**config.mk**
```make
export PLATFORM = asap7
export DESIGN_NAME = argo_queue_reader
export DESIGN_NICKNAME = d
export VERILOG_FILES = /design/src/rtl/argo_queue_reader.sv
export SDC_FILE = /design/constraint.sdc
export NUM_CORES = 1
export LEC_CHECK = 0
export ABC_CLOCK_PERIOD_IN_PS = 220
export BUFFER_PORTS_ARGS = -buffer_cell BUFx4_ASAP7_75t_R
export CAP_MARGIN = 10
export CORE_MARGIN = 1.2
export CORE_UTILIZATION = 57
export CORNER = BC
export CTS_BUF_LIST = BUFx8_ASAP7_75t_R BUFx16f_ASAP7_75t_R
export CTS_CLUSTER_DIAMETER = 25
export DETAILED_ROUTE_END_ITERATION = 16
export GPL_TIMING_DRIVEN = 0
export PLACE_DENSITY = 0.92
export SYNTH_ARGS = -nofsm -noshare
export SYNTH_HDL_FRONTEND = slang
export SYNTH_SLANG_ARGS = --single-unit
```
**constraint.sdc**
```tcl
# times in ps, capacitances in fF
create_clock -name clock -period 220 [get_ports clock]
set_clock_uncertainty 5 [all_clocks]
set_input_delay 0 -clock clock [delete_from_list [all_inputs] [get_ports clock]]
set_output_delay 0 -clock clock [all_outputs]
set_load 5 [all_outputs]
```
**src/rtl/argo_queue_reader.sv**
```systemverilog
// Turns a 1-cycle-latency FIFO read port into a valid/ready stream.
// A 2-slot ordered buffer plus one in-flight read keeps the stream at full rate.
module argo_queue_reader #(
  parameter int DATA_WIDTH = 32,
  parameter int CHAN_ID    = 7
) (
  input  logic                  clock,
  input  logic                  resetn,
  output logic                  q_rd_en,
  input  logic [DATA_WIDTH-1:0] q_rd_data,
  input  logic                  q_empty,
  output logic                  out_valid,
  output logic [DATA_WIDTH-1:0] out_data,
  input  logic                  out_ready,
  output logic [31:0]           word_count
);

  // CHAN_ID only tags the instance for trace; it never alters behaviour.
  if (CHAN_ID < 0) begin : g_bad_chan_id
  end

  logic [1:0][DATA_WIDTH-1:0] slots;
  logic [1:0]                 buf_cnt;
  logic                       inflight;
  logic                       armed;
  logic                       pop;
  logic [2:0]                 occ;

  assign out_valid = (buf_cnt != 2'd0);
  assign out_data  = slots[0];
  assign pop       = out_valid && out_ready;
  assign occ       = {1'b0, buf_cnt} + {2'b00, inflight} - {2'b00, pop};

  // armed holds reads off until the first clock edge after reset release.
  assign q_rd_en = !q_empty && resetn && armed && (occ < 3'd2);

  always_ff @(posedge clock or negedge resetn) begin
    if (!resetn) begin
      slots      <= '0;
      buf_cnt    <= 2'd0;
      inflight   <= 1'b0;
      armed      <= 1'b0;
      word_count <= 32'd0;
    end else begin
      armed    <= 1'b1;
      inflight <= q_rd_en;
      if (pop) word_count <= word_count + 32'd1;
      case ({pop, inflight})
        2'b01: begin
          slots[buf_cnt[0]] <= q_rd_data;
          buf_cnt           <= buf_cnt + 2'd1;
        end
        2'b10: begin
          slots[0] <= slots[1];
          buf_cnt  <= buf_cnt - 2'd1;
        end
        2'b11: begin
          // Head leaves while a new word lands: count stays, order shifts.
          if (buf_cnt == 2'd2) begin
            slots[0] <= slots[1];
            slots[1] <= q_rd_data;
          end else begin
            slots[0] <= q_rd_data;
          end
        end
        default: ;
      endcase
    end
  end

endmodule

```
==> results.json, run 1 <==
{
  "io_buffers": 100,
  "cts_resized": 0,
  "critical_path_class": "flip-flop to flip-flop",
  "start_util_pct": 58.3,
  "yosysWarnings": 1,
  "coreArea_sq_um": 130,
  "mostFrequentLayoutCells": "BUFx2, TIEHIx1, DFFASRHQNx1, BUFx4, INVx1",
  "viasPerCell": 6.69,
  "utilization_pct": 79.2,
  "r2r_end": "word_count[20]$_DFFE_PN0P_",
  "holdCritPathClass": "input port to async pin",
  "synth_area_leaders": "DFFASRHQNx1, AO21x1, INVx1, XNOR2x2, BUFx2",
  "postRouteAntennaNets": 0,
  "drc_errors": 0,
  "crit_path_start_kind": "flip-flop",
  "cp.arrival_ps": 237,
  "violations": "negative hold slack",
  "required_ps": 245,
  "finalHoldViolations": 2,
  "nets": 889,
  "clk_latency_ps": 43,
  "grt_use_total_pct": 11.4,
  "min_period_ps": 212,
  "finalSetupViolations": 0,
  "slowest_delay_ps": 58,
  "synth.yosys.seq_area_share_pct": 50.1,
  "power_density_mw_per_mm2": 33500,
  "fill_cells": 502,
  "ys_ff_latch": 100,
  "rr_worst_depth": 4,
  "total_power_mw": 3.44,
  "grt_max_degree": 102,
  "path_cells": "OR4x1 > OR5x1 > OR3x1 > XNOR2x2",
  "r2r_start": "word_count[7]$_DFFE_PN0P_",
  "drt_first_pass_iters": 4,
  "antennaDiodeCount": 0,
  "htreeDepth": 3,
  "final_area_sq_um": 103,
  "dp_hpwl_mm": 1.19,
  "placed_cell_area_sq_um": 92.7,
  "grt_pass1_wl_mm": 2.87,
  "avgSynthCellArea_sq_um": 0.141,
  "cp_max_fo": 6,
  "finalSetupTns_ps": 0,
  "rsz0062_at_grt": "no",
  "wl_mm": 1.80,
  "drv_cap": 0,
  "chipHeight_um": 13.9,
  "grt_pass1_vias": 5968,
  "critPathSlowestCell": "DFFASRHQNx1",
  "fp.dieW_um": 13.9,
  "place_congestion": 0.563,
  "yosys.area.top_type_share_pct": 50.1,
  "die_area_sq_um": 194,
  "ys_types": 24,
  "slew_viol_final": 0,
  "overflow": 0,
  "ir_drop_uv": 12600,
  "synth.largest_area_cell": "DFFASRHQNx1",
  "endpoint_kind": "flip-flop",
  "initialDrtViolationCount": 139,
  "vias": 6294,
  "num_rows": 42,
  "final_common_cell": "BUFx2",
  "cts_tree": "done",
  "p_leak_nw": 49.1,
  "netlist_area_sq_um": 75.7,
  "layout-drive-gt1-share_pct": 41.3,
  "tightest_slew_ps": 276,
  "r2r_slack_ps": 8,
  "run_status": "complete, but fails checks",
  "clk_pin_slew_worst_paths_ps": 13,
  "max-clock-path-buffers": 2,
  "post_drt_wl_per_cell_um": 1.91,
  "fin_crit_sh_pct": 96.5,
  "cts_sinks": 100,
  "syn_inst": 535,
  "fmax_mhz": 4710,
  "timing.hold.ws_ps": -7.68,
  "syn_to_final_growth_pct": 36.0,
  "cts_buffers": 9,
  "clockRootBuffer": "BUFx8",
  "max_slew_margin_pct": 13.7,
  "io-pin-count": 102
}
## logic make-up after synthesis
group                     Yosys count  synth area share (%)
xor gates and xnor gates           32                  6.92
AOI/OAI and AO/OA                 137                  17.9
buffers and inverters             161                  12.0
DFF                               100                  50.1
and+or+nand+nor                   104                  13.0
other                               1                0.0578
## how the worst max path moves through the flow
stage                                 end  depth (start not counted)                       from  slack, ps
6_report       word_count[20]$_DFFE_PN0P_                          4  word_count[7]$_DFFE_PN0P_          8
5_1_grt        word_count[20]$_DFFE_PN0P_                          4  word_count[7]$_DFFE_PN0P_          4
4_1_cts        word_count[20]$_DFFE_PN0P_                          4  word_count[7]$_DFFE_PN0P_          9
3_5_place_dp   word_count[20]$_DFFE_PN0P_                          4  word_count[7]$_DFFE_PN0P_         11
3_3_place_gp   word_count[20]$_DFFE_PN0P_                          4  word_count[7]$_DFFE_PN0P_         12
2_1_floorplan  word_count[20]$_DFFE_PN0P_                          4  word_count[7]$_DFFE_PN0P_         25
## per-layer routing
layer	part of all wire [%]	wire length [um]	track usage, %	up-vias
M4	12	219	3.25	98
M6	0	0	0	0
M3	53	962	25.4	616
M7	0	0	0	-
M2	30	531	22.5	3308
M5	4.8	86	4.29	0
M1	-	-	-	2272
## state kept, by name, summed over array words and instances (netlist names)
signal / flops
armed: 1
slots: 32
inflight: 1
out_data: 32
word_count: 32
buf_cnt: 2
## cell usage after synthesis
master / number
NAND2x1: 1
BUFx6f: 1
BUFx2: 52
DFFASRHQNx1: 100
OR3x1: 15
AO21x1: 66
OA211x2: 1
AOI21x1: 1
XNOR2x1: 7
OR4x1: 29
AO22x1: 2
OA21x2: 35
TIEHIx1: 1
AND3x1: 2
OR5x1: 8
AO32x1: 32
NOR2x1: 40
AND2x2: 2
INVx1: 98
AND2x4: 1
OR2x2: 6
INVx3: 1
BUFx3: 9
XNOR2x2: 25
## report_power, final
part           total [mW]  internal (mW)  switching (mW)  leakage, nW
clock network       0.498          0.269           0.229         2.03
registers            1.14          0.968           0.168         11.4
logic                1.81          0.950           0.859         35.7
total                3.44           2.19            1.26         49.1
## stage by stage
stage               setup WS [ps]  std cells
floorplan                    24.8        635
global placement             12.1        819
detailed placement           11.3        819
CTS                          9.39        939
global route                 4.15        941
finish                       7.79        941
## critical path, delay by kind of cell, from the launching register on
| family | cells | cell delay (ps) |
|---|---|---|
| AND/OR/NAND/NOR | 3 | 114 |
| flip-flops | 1 | 58 |
| XOR/XNOR | 1 | 21 |
## repair_timing
action | in CTS | in global routing
setup endpoints to repair | 0 | 0
endpoints found under the hold margin | 116 | 4
setup buffers | 0 | 0
hold buffers | 105 | 2
## final cells by class
type	count	area, sq um	area share, %
buffer	62	4.72	4.59
clock buffer	13	2.27	2.21
clock inverter	2	0.102	0.0992
inverter	99	4.36	4.24
multi-input combinational	273	28.6	27.8
sequential	100	37.9	36.9
tap	84	2.45	2.38
tie	101	4.42	4.29
timing repair buffer	207	18.0	17.5
Power figures use the tool's default switching activity.
==> inputs of run 2 (changes only) <==
- CELL_PAD_IN_SITES_DETAIL_PLACEMENT: default -> 1
- CELL_PAD_IN_SITES_GLOBAL_PLACEMENT: default -> 2
- CORE_UTILIZATION: 57 -> 38
==> run 2 against run 1 <==
  * The flow finishes with violations (negative hold slack, max-slew violations, negative setup slack)
  * Final cell count is 1.6% higher
  * Sequential share of layout area hardly changed
  * Combinational power hardly changed
==> results.json, run 2 (synthesized netlist as in run 1, its figures left out) <==
{
  "viasPerCell": 6.31,
  "cp.arrival_ps": 229,
  "power_density_mw_per_mm2": 32900,
  "die_area_sq_um": 273,
  "dp_hpwl_mm": 1.31,
  "overflow": 0,
  "grt_pass1_vias": 6000,
  "initialDrtViolationCount": 129,
  "clk_pin_slew_worst_paths_ps": 14,
  "min_period_ps": 234,
  "crit_path_start_kind": "input port",
  "fill_cells": 1378,
  "path_cells": "BUFx2 > BUFx2 > BUFx4 > AND3x1 > BUFx4",
  "slowest_delay_ps": 50,
  "violations": "negative hold slack, max-slew violations, negative setup slack",
  "holdCritPathClass": "input port to async pin",
  "swShare_pct": 37.0,
  "dr_wl_m4_um": 168,
  "run_status": "complete, but fails checks",
  "finalSetupViolations": 1,
  "endpoint_kind": "output pin",
  "place_congestion": 0.555,
  "grt_max_degree": 102,
  "max_slew_margin_pct": -7.44,
  "critPathSlowestCell": "AND3x1",
  "r2r_end": "word_count[20]$_DFFE_PN0P_",
  "vias": 6031,
  "wl_m2_um": 673,
  "antennaDiodeCount": 0,
  "cts_resized": 0,
  "wl_mm": 1.85,
  "coreArea_sq_um": 193,
  "clockRootBuffer": "BUFx8",
  "cts_tree": "done",
  "syn_to_final_growth_pct": 36.0,
  "grt_use_total_pct": 8.49,
  "nets": 886,
  "final_common_cell": "BUFx2",
  "max-clock-path-buffers": 2,
  "cp_max_fo": 101,
  "mostFrequentLayoutCells": "BUFx2, TIEHIx1, DFFASRHQNx1, BUFx4, INVx1",
  "post_drt_wl_per_cell_um": 1.93,
  "multiInputGateArea_sq_um": 28.6,
  "placedCellCount": 837,
  "power.internal_mw": 2.13,
  "register_area_sq_um": 37.9,
  "grt_pass1_wl_mm": 2.97,
  "r2r_start": "word_count[7]$_DFFE_PN0P_",
  "htreeDepth": 3,
  "stdcell_count": 956,
  "layout-drive-gt1-share_pct": 41.1,
  "setup_slack_ps": -14.1,
  "required_ps": 215,
  "p_seq_share_pct": 33.5,
  "p_sw_mw": 1.25,
  "chipHeight_um": 16.5,
  "critical_path_class": "input port to output pin",
  "io_buffers": 100,
  "fmax_mhz": 4270,
  "io-pin-count": 102,
  "combPwrFrac_pct": 53.1,
  "fin_crit_sh_pct": 106,
  "drc_errors": 0,
  "num_rows": 51,
  "finalHoldViolations": 7,
  "rr_worst_depth": 4,
  "r2r_slack_ps": 5,
  "cts_sinks": 100,
  "utilization_pct": 53.2,
  "cts_buffers": 9,
  "total_power_mw": 3.39,
  "pre_cts_slack_ps": 7.77,
  "start_util_pct": 39.1,
  "postRouteAntennaNets": 0,
  "clk_latency_ps": 43,
  "rsz0062_at_grt": "no",
  "wl_m3_um": 947,
  "fp.dieW_um": 16.5,
  "p_leak_nw": 48.7,
  "drv_cap": 0,
  "timing.hold.ws_ps": -15.8,
  "tightest_slew_ps": 344,
  "ir_drop_uv": 7350,
  "slew_viol_final": 42,
  "p_clk_share_pct": 13.4,
  "drt_first_pass_iters": 4
}
[run 2: critical path: cells and delay by family]
| family | cells | cell delay, ps |
|---|---|---|
| and+or+nand+nor | 1 | 50 |
| buffers and inverters | 4 | 83 |
[run 2: final cells by class]
cell class,count,share of cell area (%)
plain buffers,62,4.59
clock buffers,10,1.70
clock inverters,5,0.340
inverters,99,4.24
multi-input cells,273,27.8
flip-flops and latches,100,36.8
well taps,102,2.89
tie cells,101,4.29
repair buffers,204,17.3
[run 2: how the worst max path moves through the flow]
stage                         startpoint                          to  slack (ps)  cells past startpoint
2_1_floorplan  word_count[7]$_DFFE_PN0P_  word_count[20]$_DFFE_PN0P_          25                      4
3_3_place_gp   word_count[7]$_DFFE_PN0P_  word_count[20]$_DFFE_PN0P_          10                      4
3_5_place_dp   word_count[7]$_DFFE_PN0P_  word_count[20]$_DFFE_PN0P_           8                      4
4_1_cts        word_count[7]$_DFFE_PN0P_  word_count[20]$_DFFE_PN0P_           5                      4
5_1_grt        word_count[7]$_DFFE_PN0P_  word_count[20]$_DFFE_PN0P_        0.09                      4
6_report                          resetn                     q_rd_en         -14                      5
[run 2: per-layer routing]
layer,global-route usage [%],part of all wire (%),up-vias
M1,-,-,2265
M2,18.4,36,3354
M3,18.2,51,347
M4,2.26,9.1,65
M5,2.38,3.2,0
M6,0,0,0
M7,0,0,-
[run 2: stage by stage]
step	setup TNS [ps]	area, sq um
after floorplan	0	80.0
after CTS	0	103
after global routing	0	103
after global placement	0	93.2
after detailed placement	0	93.2
final	-14.1	103
[run 2: what timing repair did]
item,in CTS,in global routing
endpoints found under the setup margin,0,0
hold buffers,103,1
endpoints found under the hold margin,123,3
setup buffers,0,0
[run 2: power groups by stage]
| stage | registers [mW] | logic, mW | clock network [mW] |
|---|---|---|---|
| 2_1_floorplan | 1.12 | 1.26 | 0 |
| 3_3_place_gp | 1.14 | 1.62 | 0 |
| 3_5_place_dp | 1.15 | 1.65 | 0 |
| 4_1_cts | 1.13 | 1.79 | 0.457 |
| 5_1_grt | 1.15 | 1.87 | 0.479 |
| 6_report | 1.14 | 1.80 | 0.454 |
